### config.mk
export PLATFORM = ihp-sg13g2
export DESIGN_NAME = if_stage
export DESIGN_NICKNAME = d
export VERILOG_FILES = /design/src/rtl/if_stage.sv
export SDC_FILE = /design/constraint.sdc
export NUM_CORES = 1
export LEC_CHECK = 0
export ABC_AREA = 1
export BUFFER_PORTS_ARGS = -buffer_cell sg13g2_buf_2
export CORE_UTILIZATION = 51
export CTS_BUF_LIST = sg13g2_buf_4
export DETAILED_ROUTE_END_ITERATION = 10
export PLACE_DENSITY = 0.8
export SYNTH_ARGS = -nofsm -noshare
export SYNTH_HDL_FRONTEND = slang
export SYNTH_SLANG_ARGS = --single-unit
### constraint.sdc
create_clock -name clk -period 1.54 [get_ports clk]
set_clock_uncertainty 0.05 [all_clocks]
set_input_delay 0.308 -clock clk [delete_from_list [all_inputs] [get_ports clk]]
set_output_delay 0.308 -clock clk [all_outputs]
set_load 0.01 [all_outputs]
### src/rtl/if_stage.sv
// ---------------------------------------------------------------------------
// if_stage : instruction-fetch stage of the 16-bit RISC pipeline.
//
// Holds the PC, reads the combinational-read instruction ROM and assembles
// one- or two-word instructions into a registered IF/ID bundle. A word whose
// top two bits are 2'b11 is the opcode word of a two-word instruction. Its
// immediate is the next word in memory. The opcode is parked in op_buf while
// the immediate is fetched, so decode only ever sees the opcode together
// with its immediate.
//
// Priority each cycle: rst > branch_taken > stall > normal fetch.
// ---------------------------------------------------------------------------
module if_stage #(
    parameter int unsigned     WIDTH      = 16,
    parameter int unsigned     ADDR_WIDTH = 16,
    parameter logic [ADDR_WIDTH-1:0] RESET_PC = '0,
    parameter logic [4:0]      HLT_OPCODE = 5'b00001
) (
    input  logic                  clk,
    input  logic                  rst,

    // Instruction memory (combinational read)
    output logic [ADDR_WIDTH-1:0] imem_addr,
    output logic                  imem_rd_en,
    input  logic [WIDTH-1:0]      imem_data,

    // Hazard unit / execute stage
    input  logic                  stall,
    input  logic                  branch_taken,
    input  logic [ADDR_WIDTH-1:0] branch_target,

    // IF/ID bundle to decode
    output logic [WIDTH-1:0]      if_instr,
    output logic [WIDTH-1:0]      if_imm,
    output logic                  if_imm_valid,
    output logic [ADDR_WIDTH-1:0] if_pc,
    output logic [ADDR_WIDTH-1:0] if_pc_next,
    output logic                  if_valid
);

    // -----------------------------------------------------------------------
    // Types and decode of the word currently on the memory bus
    // -----------------------------------------------------------------------
    typedef enum logic [1:0] {
        FETCH_OP  = 2'd0,
        FETCH_IMM = 2'd1,
        HALTED    = 2'd2
    } state_e;

    state_e                state_q, state_d;

    logic [ADDR_WIDTH-1:0] pc_q, pc_d;
    logic [ADDR_WIDTH-1:0] pc_inc;
    logic [WIDTH-1:0]      op_buf_q, op_buf_d;
    logic [ADDR_WIDTH-1:0] op_pc_q, op_pc_d;

    logic [WIDTH-1:0]      if_instr_q, if_instr_d;
    logic [WIDTH-1:0]      if_imm_q, if_imm_d;
    logic                  if_imm_valid_q, if_imm_valid_d;
    logic [ADDR_WIDTH-1:0] if_pc_q, if_pc_d;
    logic [ADDR_WIDTH-1:0] if_pc_next_q, if_pc_next_d;
    logic                  if_valid_q, if_valid_d;

    logic [4:0]            opcode;
    logic                  is_two_word;
    logic                  is_hlt;

    // Per-cycle actions decided by the FSM output logic
    logic                  act_redirect;    // branch_taken wins over everything but rst
    logic                  act_emit_single; // one-word instruction (incl. HLT) to IF/ID
    logic                  act_capture_op;  // park a two-word opcode in op_buf
    logic                  act_emit_pair;   // opcode + immediate to IF/ID
    logic                  act_bubble;      // drive an empty bundle (halted)
    logic                  act_pc_advance;  // pc <= pc + 1

    assign opcode      = imem_data[WIDTH-1:WIDTH-5];
    assign is_two_word = (imem_data[WIDTH-1:WIDTH-2] == 2'b11);
    assign is_hlt      = (opcode == HLT_OPCODE);

    // Modulo 2^ADDR_WIDTH: all-ones wraps to zero, so a two-word opcode at
    // the top of memory takes its immediate from address 0.
    assign pc_inc      = pc_q + {{(ADDR_WIDTH-1){1'b0}}, 1'b1};

    // -----------------------------------------------------------------------
    // FSM state register (synchronous reset)
    // -----------------------------------------------------------------------
    // NOTE: sequential state is updated only with non-blocking assignments so
    // every flop samples the pre-edge value of every other flop.
    always_ff @(posedge clk) begin
        if (rst) begin
            state_q <= FETCH_OP;
        end else begin
            state_q <= state_d;
        end
    end

    // -----------------------------------------------------------------------
    // FSM next-state logic
    // -----------------------------------------------------------------------
    // NOTE: every signal written in a combinational block gets a default at
    // the top, so no path through the block leaves it unassigned (no latch).
    always_comb begin
        state_d = state_q;
        if (branch_taken) begin
            state_d = FETCH_OP;
        end else if (!stall) begin
            unique case (state_q)
                FETCH_OP: begin
                    if (is_hlt) begin
                        state_d = HALTED;
                    end else if (is_two_word) begin
                        state_d = FETCH_IMM;
                    end
                end
                FETCH_IMM: state_d = FETCH_OP;
                HALTED:    state_d = HALTED;
                default:   state_d = FETCH_OP;
            endcase
        end
    end

    // -----------------------------------------------------------------------
    // FSM output logic: memory read enable and datapath actions
    // -----------------------------------------------------------------------
    always_comb begin
        imem_rd_en      = !rst && !stall && (state_q != HALTED);
        act_redirect    = 1'b0;
        act_emit_single = 1'b0;
        act_capture_op  = 1'b0;
        act_emit_pair   = 1'b0;
        act_bubble      = 1'b0;
        act_pc_advance  = 1'b0;

        if (branch_taken) begin
            act_redirect = 1'b1;
        end else if (!stall) begin
            unique case (state_q)
                FETCH_OP: begin
                    if (is_hlt) begin
                        // HLT is emitted like any one-word instruction but
                        // the PC stays on it.
                        act_emit_single = 1'b1;
                    end else if (is_two_word) begin
                        act_capture_op  = 1'b1;
                        act_pc_advance  = 1'b1;
                    end else begin
                        act_emit_single = 1'b1;
                        act_pc_advance  = 1'b1;
                    end
                end
                FETCH_IMM: begin
                    act_emit_pair  = 1'b1;
                    act_pc_advance = 1'b1;
                end
                HALTED: begin
                    act_bubble = 1'b1;
                end
                default: begin
                    act_bubble = 1'b1;
                end
            endcase
        end
    end

    // -----------------------------------------------------------------------
    // Datapath next-state: PC, opcode buffer and IF/ID bundle
    // -----------------------------------------------------------------------
    always_comb begin
        // Stall (or no action) holds everything.
        pc_d           = pc_q;
        op_buf_d       = op_buf_q;
        op_pc_d        = op_pc_q;
        if_instr_d     = if_instr_q;
        if_imm_d       = if_imm_q;
        if_imm_valid_d = if_imm_valid_q;
        if_pc_d        = if_pc_q;
        if_pc_next_d   = if_pc_next_q;
        if_valid_d     = if_valid_q;

        if (act_pc_advance) begin
            pc_d = pc_inc;
        end

        if (act_redirect) begin
            // A half-fetched two-word instruction is squashed simply by
            // returning to FETCH_OP; op_buf is never read again.
            pc_d           = branch_target;
            if_valid_d     = 1'b0;
            if_imm_valid_d = 1'b0;
        end

        if (act_emit_single) begin
            if_instr_d     = imem_data;
            if_imm_d       = '0;
            if_imm_valid_d = 1'b0;
            if_pc_d        = pc_q;
            if_pc_next_d   = pc_inc;
            if_valid_d     = 1'b1;
        end

        if (act_capture_op) begin
            // Decode gets a bubble while the immediate is being fetched.
            op_buf_d       = imem_data;
            op_pc_d        = pc_q;
            if_valid_d     = 1'b0;
            if_imm_valid_d = 1'b0;
        end

        if (act_emit_pair) begin
            if_instr_d     = op_buf_q;
            if_imm_d       = imem_data;
            if_imm_valid_d = 1'b1;
            if_pc_d        = op_pc_q;
            if_pc_next_d   = pc_inc;
            if_valid_d     = 1'b1;
        end

        if (act_bubble) begin
            if_valid_d     = 1'b0;
            if_imm_valid_d = 1'b0;
        end
    end

    // -----------------------------------------------------------------------
    // Datapath registers (synchronous reset)
    // -----------------------------------------------------------------------
    always_ff @(posedge clk) begin
        if (rst) begin
            pc_q           <= RESET_PC;
            op_buf_q       <= '0;
            op_pc_q        <= '0;
            if_instr_q     <= '0;
            if_imm_q       <= '0;
            if_imm_valid_q <= 1'b0;
            if_pc_q        <= '0;
            if_pc_next_q   <= '0;
            if_valid_q     <= 1'b0;
        end else begin
            pc_q           <= pc_d;
            op_buf_q       <= op_buf_d;
            op_pc_q        <= op_pc_d;
            if_instr_q     <= if_instr_d;
            if_imm_q       <= if_imm_d;
            if_imm_valid_q <= if_imm_valid_d;
            if_pc_q        <= if_pc_d;
            if_pc_next_q   <= if_pc_next_d;
            if_valid_q     <= if_valid_d;
        end
    end

    // -----------------------------------------------------------------------
    // Outputs
    // -----------------------------------------------------------------------
    assign imem_addr    = pc_q;
    assign if_instr     = if_instr_q;
    assign if_imm       = if_imm_q;
    assign if_imm_valid = if_imm_valid_q;
    assign if_pc        = if_pc_q;
    assign if_pc_next   = if_pc_next_q;
    assign if_valid     = if_valid_q;

    // -----------------------------------------------------------------------
    // Bundle invariants: an empty bundle never claims an immediate, and a
    // two-word opcode never reaches decode without its immediate.
    // -----------------------------------------------------------------------
    a_no_imm_without_valid : assert property (
        @(posedge clk) disable iff (rst) (!if_valid_q |-> !if_imm_valid_q));

    a_two_word_has_imm : assert property (
        @(posedge clk) disable iff (rst)
        ((if_valid_q && (if_instr_q[WIDTH-1:WIDTH-2] == 2'b11)) |-> if_imm_valid_q));

endmodule

==> results.toml, run 1 <==
[placed_design]
gp_congestion = 0.5192
post_dp_cell_area_um2 = 12020
dp_hpwl_mm = 17.47
portBuffers = 118

[timing]
tns_ps = 0
worst_hold_slack_ps = 95.38
rsz0062_at_grt = "yes"
hold_viol_final = 0
drv_fanout = 1
period_share_pct = 97.09
max_slew.worst_pin.slew_ps = 281.7
slew_headroom_pct = 88.77
setup_viol = 0
report.final.slew_viol_count = 0
max_freq_ghz = 0.6688
finalCriticalPeriod_ps = 1495

[worst_setup_path]
critPathLaunchType = "flop"
cp_cell_sequence = "nand2_2, nor3_2, nand4_1, nor3_2, nand4_1, buf_2, nor3_2, nand3_1, nand2_2, nand2_2, a21oi_2"
ff2ff_path_depth = 11
critPathLaunch = "imem_addr[0]"
crit_type = "reg2reg"
path_max_fanout = 3
critPathCaptureType = "flop"
reg2reg_from = "imem_addr[0]"
crit_end = "imem_addr[15]"
r2r-end = "imem_addr[15]"
crit_required_ps = 1750
arrival_ps = 1700
max_stage_delay_ps = 190
crit_slowest_cell = "dfrbpq_2"
r2r_slack_ps = 40

[power_and_ir_drop]
p_total_uw = 6868
worst_ir_drop_vdd_mv = 10.89
leakage_uw = 0.4361
power_density_nw_per_um2 = 533.5

[grt]
grt_max_degree = 17
grt_usage_pct = 10.10
grt_pass1_vias = 5245
grt_overflow = 0
grt_pass1_wl_mm = 34.93
antenna_found_initial = 0

[floorplan]
nWellTaps = 0
dieHeight_um = 173.2
die-width_um = 173.2
dieArea_um2 = 30010
rows = 36
core_area_um2 = 18750
ios = 119
start_util_pct = 51.98

[min_path]
hold_path.class = "in2reg"
hold_depth = 3

[cts]
clk_path_buf_depth = 3
htreeDepth = 5
cts_root_buf = "buf_4"
clock-sinks = 116
clk_pin_slew_ps = 40
clk_latency_ps = 380
cts_tree = "done"
cts_made_buffers = 49

[route]
drt_first_pass_iters = 5
vias = 5148
via_per_inst = 5.465
drt_first_iter_violations = 360
drt_wl_total_mm = 22.43
antenna_left = 0
drc = 0
wl_per_cell_um = 23.81

[final_layout]
layout.nets = 968
drive_above_1_share_pct = 21.13
fillCellCount = 922
num_antenna_cells = 0
syn_to_final_growth_pct = 32.10
regArea_um2 = 5686
postLayoutCellArea_um2 = 12870
multi_input_area_um2 = 3331
utilization_pct = 68.67

[outcome]
outcome = "finished with violations"
violations = "fanout limit"

[synthesis]
synth_cells = 600
ys_seq_area_share_pct = 58.32
ys_seq_elements = 116
ys_warn_count = 1
synth_cell_types = 23
synth.avg_cell_area_um2 = 16.24
syn_area_um2 = 9745

[job]
maxCapViolations = 0
==> registers in the layout, indices dropped and copies added (netlist names) <==
register,flops
if_imm,16
if_instr,16
state_q,2
imem_addr,16
if_pc,16
if_imm_valid,1
if_pc_next,16
op_buf_q,16
op_pc_q,16
if_valid,1
==> worst min path at each step <==
stage | from | end | slack (ps)
after floorplan | op_buf_q[0] | op_buf_q[0] | 220
after global placement | op_buf_q[11] | op_buf_q[11] | 230
after detailed placement | op_pc_q[11] | op_pc_q[11] | 230
after CTS | rst | imem_addr[7] | 20
after global routing | imem_data[9] | if_imm[9] | 50
final | imem_data[6] | if_imm[6] | 100
==> through the flow <==
stage                     setup slack [ps]  instances
after detailed placement            -29.56        874
after global placement               42.72        872
final                                44.88        942
after CTS                            41.53        936
after floorplan                     -131.8        715
after global routing                -87.30        942
==> cells by family (layout without fill, tap and decap cells) <==
family,Yosys count,after routing,share of synthesized area [%]
xor+xnor,7,7,1.043
flops,116,116,58.32
compound gates,235,235,22.81
other cells,1,116,0.07449
simple gates,125,125,10.20
buf+inv,116,343,7.542
==> critical path, delay by kind of cell, from the launching register on <==
kind / cells / cell delay [ps]
and+or+nand+nor: 9 / 950
AOI/OAI and AO/OA: 1 / 50
buffers and inverters: 1 / 120
DFF: 1 / 190
==> routing by layer <==
metal / GRT usage [%] / vias to the layer above / wire length [um]
Metal5: 0 / - / 0
Metal4: 0.5244 / 0 / 1111
Metal3: 14.30 / 177 / 8893
Metal2: 27.18 / 2289 / 12430
Metal1: - / 2682 / -
==> report_power, final <==
part	switching [uW]	internal, uW
combinational	329	200
sequential	55.6	4250
clock	856	1180
total	1240	5630
==> cell usage after synthesis (all sizes together) <==
master / n / area share (%)
nand2b: 3 / 0.28
nor2b: 3 / 0.28
a21oi: 90 / 8.4
a22oi: 48 / 5.3
o21ai: 97 / 9.0
xor2: 1 / 0.15
nand3: 5 / 0.47
and2: 3 / 0.28
dfrbpq: 116 / 58
xnor2: 6 / 0.89
inv: 70 / 3.9
buf: 46 / 3.6
nand2: 41 / 3.2
tiehi: 1 / 0.074
nand4: 2 / 0.22
nor2: 62 / 4.7
nor3: 6 / 0.78
==> timing repair <==
action,CTS,global route
cloned,0,0
hold endpoints to repair,0,1
resized for setup,0,5
hold buffers,0,1
setup buffers,1,5
pin swaps,1,6
endpoints found under the setup margin,2,6
==> final cells by class <==
cell class	count	share of cell area [%]
clock buffer	49	5.525
clock inverter	12	0.5074
inverter	70	2.974
multi-input combinational	367	25.88
sequential	116	44.17
tie	116	6.540
timing repair buffer	212	14.40
==> placed cells by master (no fill, tap or decap), types with 5 or more instances in the layout <==
cell and instances:
buf_2 129, tiehi 116, dfrbpq_1 114, o21ai_1 97
a21oi_1 89, inv_1 81, buf_1 77, nor2_1 59
buf_4 50, a22oi_1 48, nand2_1 35, nand2_2 6
xnor2_1 6, nand3_1 5
Power figures use the tool's default switching activity.
==> run 2, diff against run 1 <==
--- a/config.mk
+++ b/config.mk
@@ -11,6 +11,7 @@
 export CTS_BUF_LIST = sg13g2_buf_4
 export DETAILED_ROUTE_END_ITERATION = 10
 export PLACE_DENSITY = 0.8
+export SETUP_SLACK_MARGIN = 0.2
 export SYNTH_ARGS = -nofsm -noshare
 export SYNTH_HDL_FRONTEND = slang
 export SYNTH_SLANG_ARGS = --single-unit
==> run 2 against run 1 <==
Against the previous run:
- the run still ends with fanout limit unresolved
- clock power barely moved
- worst hold slack improved by 7.0 ps
- flip-flop and latch count did not move
- die area did not move
- total power barely moved
- setup slack improved by 16 ps
- sequential power barely moved
- largest cell class unchanged
- utilization rose by 0.15 points
- register-to-register slack improved by 20 ps
- cell area rose by 0.21%
- non-clock buffer count fell by 4
==> results.toml, run 2 (synthesis gave the netlist of run 1 again) <==
[timing]
drv_fanout = 1
setup_viol = 0
max_slew.worst_pin.slew_ps = 233.9
worst_hold_slack_ps = 102.4
hold_viol_final = 0
tns_ps = 0
rsz0062_at_grt = "yes"
finalCriticalPeriod_ps = 1479
period_share_pct = 96.06
max_freq_ghz = 0.6760
slew_headroom_pct = 90.67
report.final.slew_viol_count = 0
setup_slack_ps = 60.60

[grt]
antenna_found_initial = 0
grt_pass1_vias = 5194
grt_overflow = 0
use_metal2_pct = 26.61
metal3_usage_pct = 14.74
grt_usage_pct = 10.03
grt_pass1_wl_mm = 34.88
global_route.usage.metal4_pct = 0.1948
grt_busiest_layer = "Metal2"
grt_max_degree = 17

[final_layout]
layout.nets = 964
num_antenna_cells = 0
final_common_cell = "buf_2"
drive_above_1_share_pct = 23.35
syn_to_final_growth_pct = 32.38
instances_no_fill = 938
layout_common_cells = "133 x buf_2, 116 x tiehi, 113 x dfrbpq_1, 97 x o21ai_1, 83 x a21oi_1"

[cts]
clk_path_buf_depth = 3
clock-sinks = 116
cts_tree = "done"
htreeDepth = 5
cts_made_buffers = 49
clk_latency_ps = 380
cts_root_buf = "buf_4"
clk_pin_slew_ps = 40

[worst_setup_path]
max_stage_delay_ps = 190
arrival_ps = 1680
crit_required_ps = 1740
reg2reg_from = "imem_addr[1]"
critPathLaunchType = "flop"
path_max_fanout = 4
critPathCaptureType = "flop"
cp_num_buf_inv = 1
crit_type = "reg2reg"
crit_slowest_cell = "dfrbpq_2"
cp_cell_sequence = "nand2_2, nor3_2, nand4_1, nor3_2, nand4_1, buf_2, nor3_2, nand3_1, nand2_2, nand2_2, a21oi_2"
critPathLaunch = "imem_addr[1]"
crit_family = "simple AND/OR/NAND/NOR gates"

[floorplan]
core_area_um2 = 18750
die-width_um = 173.2
rows = 36
dieArea_um2 = 30010
dieHeight_um = 173.2
ios = 119
start_util_pct = 51.98
nWellTaps = 0

[placed_design]
portBuffers = 118
dp_hpwl_mm = 17.19
place_inst = 866
gp_congestion = 0.5456
dp_slack_ps = 23.26

[route]
drt_first_pass_iters = 4
drt_first_iter_violations = 284
vias = 5222
drc = 0
wl_per_cell_um = 23.83
drt_wl_total_mm = 22.35
via_per_inst = 5.567
antenna_left = 0

[power_and_ir_drop]
power_density_nw_per_um2 = 532.5
switching_share_pct = 18.11
worst_ir_drop_vdd_mv = 7.846
p_total_uw = 6869
power_frac_comb_pct = 7.6
seq_power_share_pct = 62.6
p_sw_uw = 1244
leakage_uw = 0.4392
clock_power_share_pct = 29.7
p_int_uw = 5625

[min_path]
hold_path.class = "in2reg"
hp-start = "imem_data[2]"

[job]
maxCapViolations = 0

[outcome]
violations = "fanout limit"
outcome = "finished with violations"
==> run 2: path summary, 6_finish.rpt <==
kind / end / slack, ps / cells after the start
max: imem_addr[15] / 60 / 11
min: if_imm[2] / 100 / 3
max reg2reg: imem_addr[15] / 60 / 11
min reg2reg: if_pc_next[2] / 240 / 2
==> run 2: per-layer routing <==
metal	share of wire, %	wire length [um]
Metal5	0.18	41
Metal4	4.1	913
Metal3	41	9209
Metal2	55	12180
==> run 2: repair_timing <==
action | 4_1_cts | 5_1_grt
cloned | 0 | 0
hold buffers | 0 | 1
gates resized for setup | 7 | 21
setup buffers | 5 | 5
endpoints found under the hold margin | 0 | 1
setup endpoints to repair | 12 | 39
pin swaps | 1 | 2
==> run 2: cell type report <==
type	count	area, um2
Timing Repair Buffer	208	1823
Multi-Input combinational cell	367	3377
Sequential cell	116	5688
Clock inverter	12	65.32
Inverter	70	393.7
Tie cell	116	841.9
Clock buffer	49	711.2
Fill cell	896	5846
==> run 2: stage by stage <==
step           util (%)  instance area, um2
2_1_floorplan         -               10580
3_3_place_gp      63.74               11950
3_5_place_dp      63.74               11950
4_1_cts           68.19               12780
5_1_grt           68.82               12900
6_report          68.82               12900
==> run 2: power by group through the flow <==
stage,clock network (uW),logic (uW),registers (uW)
2_1_floorplan,0,255,4350
3_3_place_gp,0,488,4340
4_1_cts,2060,509,4300
3_5_place_dp,0,504,4340
5_1_grt,2220,583,4310
6_report,2040,525,4300
==> run 2: tightest hold or removal path, cell delays in order <==
cell	delay, ps
buf_2	70
a22oi_1	80
nor2_1	40
==> run 3, diff against run 2 <==
--- a/config.mk
+++ b/config.mk
@@ -11,6 +11,7 @@
 export CTS_BUF_LIST = sg13g2_buf_4
 export DETAILED_ROUTE_END_ITERATION = 10
 export PLACE_DENSITY = 0.8
+export REMOVE_ABC_BUFFERS = 1
 export SETUP_SLACK_MARGIN = 0.2
 export SYNTH_ARGS = -nofsm -noshare
 export SYNTH_HDL_FRONTEND = slang
==> run 3 against run 2 <==
Against the previous run:
- the flow finishes with violations (fanout limit, setup timing)
- wire length increased by 3.5%
- first-iteration DRC count rose by 54%
- sequential share of layout area down 0.49 points
- cell count increased by 1.9%
- register-to-register slack got worse by 90 ps
- global-route usage grew 0.24 points
- critical endpoint unchanged
==> results.toml, run 3 (synthesis gave the netlist of run 1 again) <==
[route]
drt_wl_total_mm = 23.13
via_per_inst = 5.601
routedLengthmetal2_mm = 12.34
antenna_left = 0
drc = 0
wl_per_cell_um = 24.19
dr_wl_metal4_mm = 1.310
top_layer = "Metal5"
vias = 5355
drt_first_iter_violations = 437
dr_wl_metal3_mm = 9.470
drt_first_pass_iters = 5

[grt]
grt_overflow = 0
grt_usage_pct = 10.27
grt_pass1_vias = 5237
grt_max_degree = 17
grt_pass1_wl_mm = 35.90
antenna_found_initial = 0

[worst_setup_path]
path_max_fanout = 4
arrival_ps = 1780
crit_required_ps = 1740
critPathCaptureType = "flop"
critPathLaunchType = "flop"
ff2ff_path_depth = 12
reg2reg_from = "imem_addr[1]"
crit_type = "reg2reg"
critPathLaunch = "imem_addr[1]"

[timing]
max_slew.worst_pin.slew_ps = 201.5
report.final.slew_viol_count = 0
period_share_pct = 102.2
worst_hold_slack_ps = 80.13
slew_headroom_pct = 91.96
drv_fanout = 1
hold_viol_final = 0
setup_slack_ps = -34.09
max_freq_ghz = 0.6353
setup_viol = 3
finalCriticalPeriod_ps = 1574
rsz0062_at_grt = "yes"

[placed_design]
portBuffers = 118
gp_congestion = 0.5065
dp_hpwl_mm = 17.53
dp_slack_ps = -11.11

[cts]
cts_root_buf = "buf_4"
cts_tree = "done"
cts_made_buffers = 49
clk_pin_slew_ps = 40
clk_latency_ps = 380
clock-sinks = 116
htreeDepth = 5
clk_path_buf_depth = 3

[final_layout]
num_antenna_cells = 0
final_common_cell = "buf_2"
utilization_pct = 69.59
layout_common_cells = "139 x buf_2, 116 x tiehi, 113 x dfrbpq_1, 97 x o21ai_1, 83 x a21oi_1"
syn_to_final_growth_pct = 33.87
drive_above_1_share_pct = 23.74
layout.nets = 982

[floorplan]
rows = 36
nWellTaps = 0
ios = 119
die-width_um = 173.2
core_area_um2 = 18750
start_util_pct = 51.98
dieHeight_um = 173.2
dieArea_um2 = 30010

[min_path]
hold_path.class = "in2reg"
hp-start = "rst"
hold_depth = 2

[power_and_ir_drop]
power_density_nw_per_um2 = 527.6
worst_ir_drop_vdd_mv = 8.601
leakage_uw = 0.4244
p_total_uw = 6883

[outcome]
violations = "fanout limit, setup timing"
outcome = "finished with violations"

[job]
maxCapViolations = 0
run 3: changes by cell type in the layout (fill, tap and decap cells not counted), moves of 2 or more:
cell,change
buf_1,+10
buf_2,+6
buf_4,+4
inv_1,+2
inv_2,-2
nand2b_1,+2
nand2b_2,-2
run 3: what timing repair did:
item                                    in CTS  in global routing
hold buffers                                 0                  0
pin swaps                                    1                  6
endpoints found under the setup margin      37                 71
setup buffers                                5                 11
resized for setup                            6                 32
gates cloned                                 0                  0
run 3: final timing paths:
path	to	slack [ps]
setup / recovery	imem_addr[15]	-30
hold / removal	imem_addr[4]	80
setup reg to reg	imem_addr[15]	-30
hold reg to reg	if_pc_next[1]	240
run 3: where the power goes:
part           switching, uW  internal, uW  total (uW)
combinational            336           205         541
sequential              53.6          4250        4300
clock                    861          1180        2040
total                   1250          5630        6880
run 3: stage by stage:
step / TNS, ps / cells / instance area (um2)
floorplan: -118260 / 669 / 10230
global placement: 0 / 878 / 12030
detailed placement: -11.11 / 879 / 12030
CTS: -18.32 / 945 / 12860
global route: -564.0 / 956 / 13050
finish: -87.23 / 956 / 13050
run 3: worst max-delay path, cell delays in order, from the launching register on:
cell	delay (ps)
dfrbpq_2	190
nand2_2	70
nor3_2	110
nand4_1	170
nor3_2	130
nand4_1	130
buf_2	140
nor2_2	70
nand3_1	150
nand2_2	60
nand2_2	70
nand2_2	50
a21oi_2	50
run 3: routing by layer:
metal	up-vias	global-route usage, %
Metal5	-	0
Metal4	2	0.1349
Metal3	232	14.62
Metal2	2413	27.96
Metal1	2708	-
run 3: cell type report:
type                       instances  area [um2]
fill                             927        5701
sequential                       116        5688
multi-input combinational        367        3380
timing repair buffer             226        1969
tie                              116       841.9
clock buffer                      49       711.2
inverter                          70       390.1
clock inverter                    12       65.32
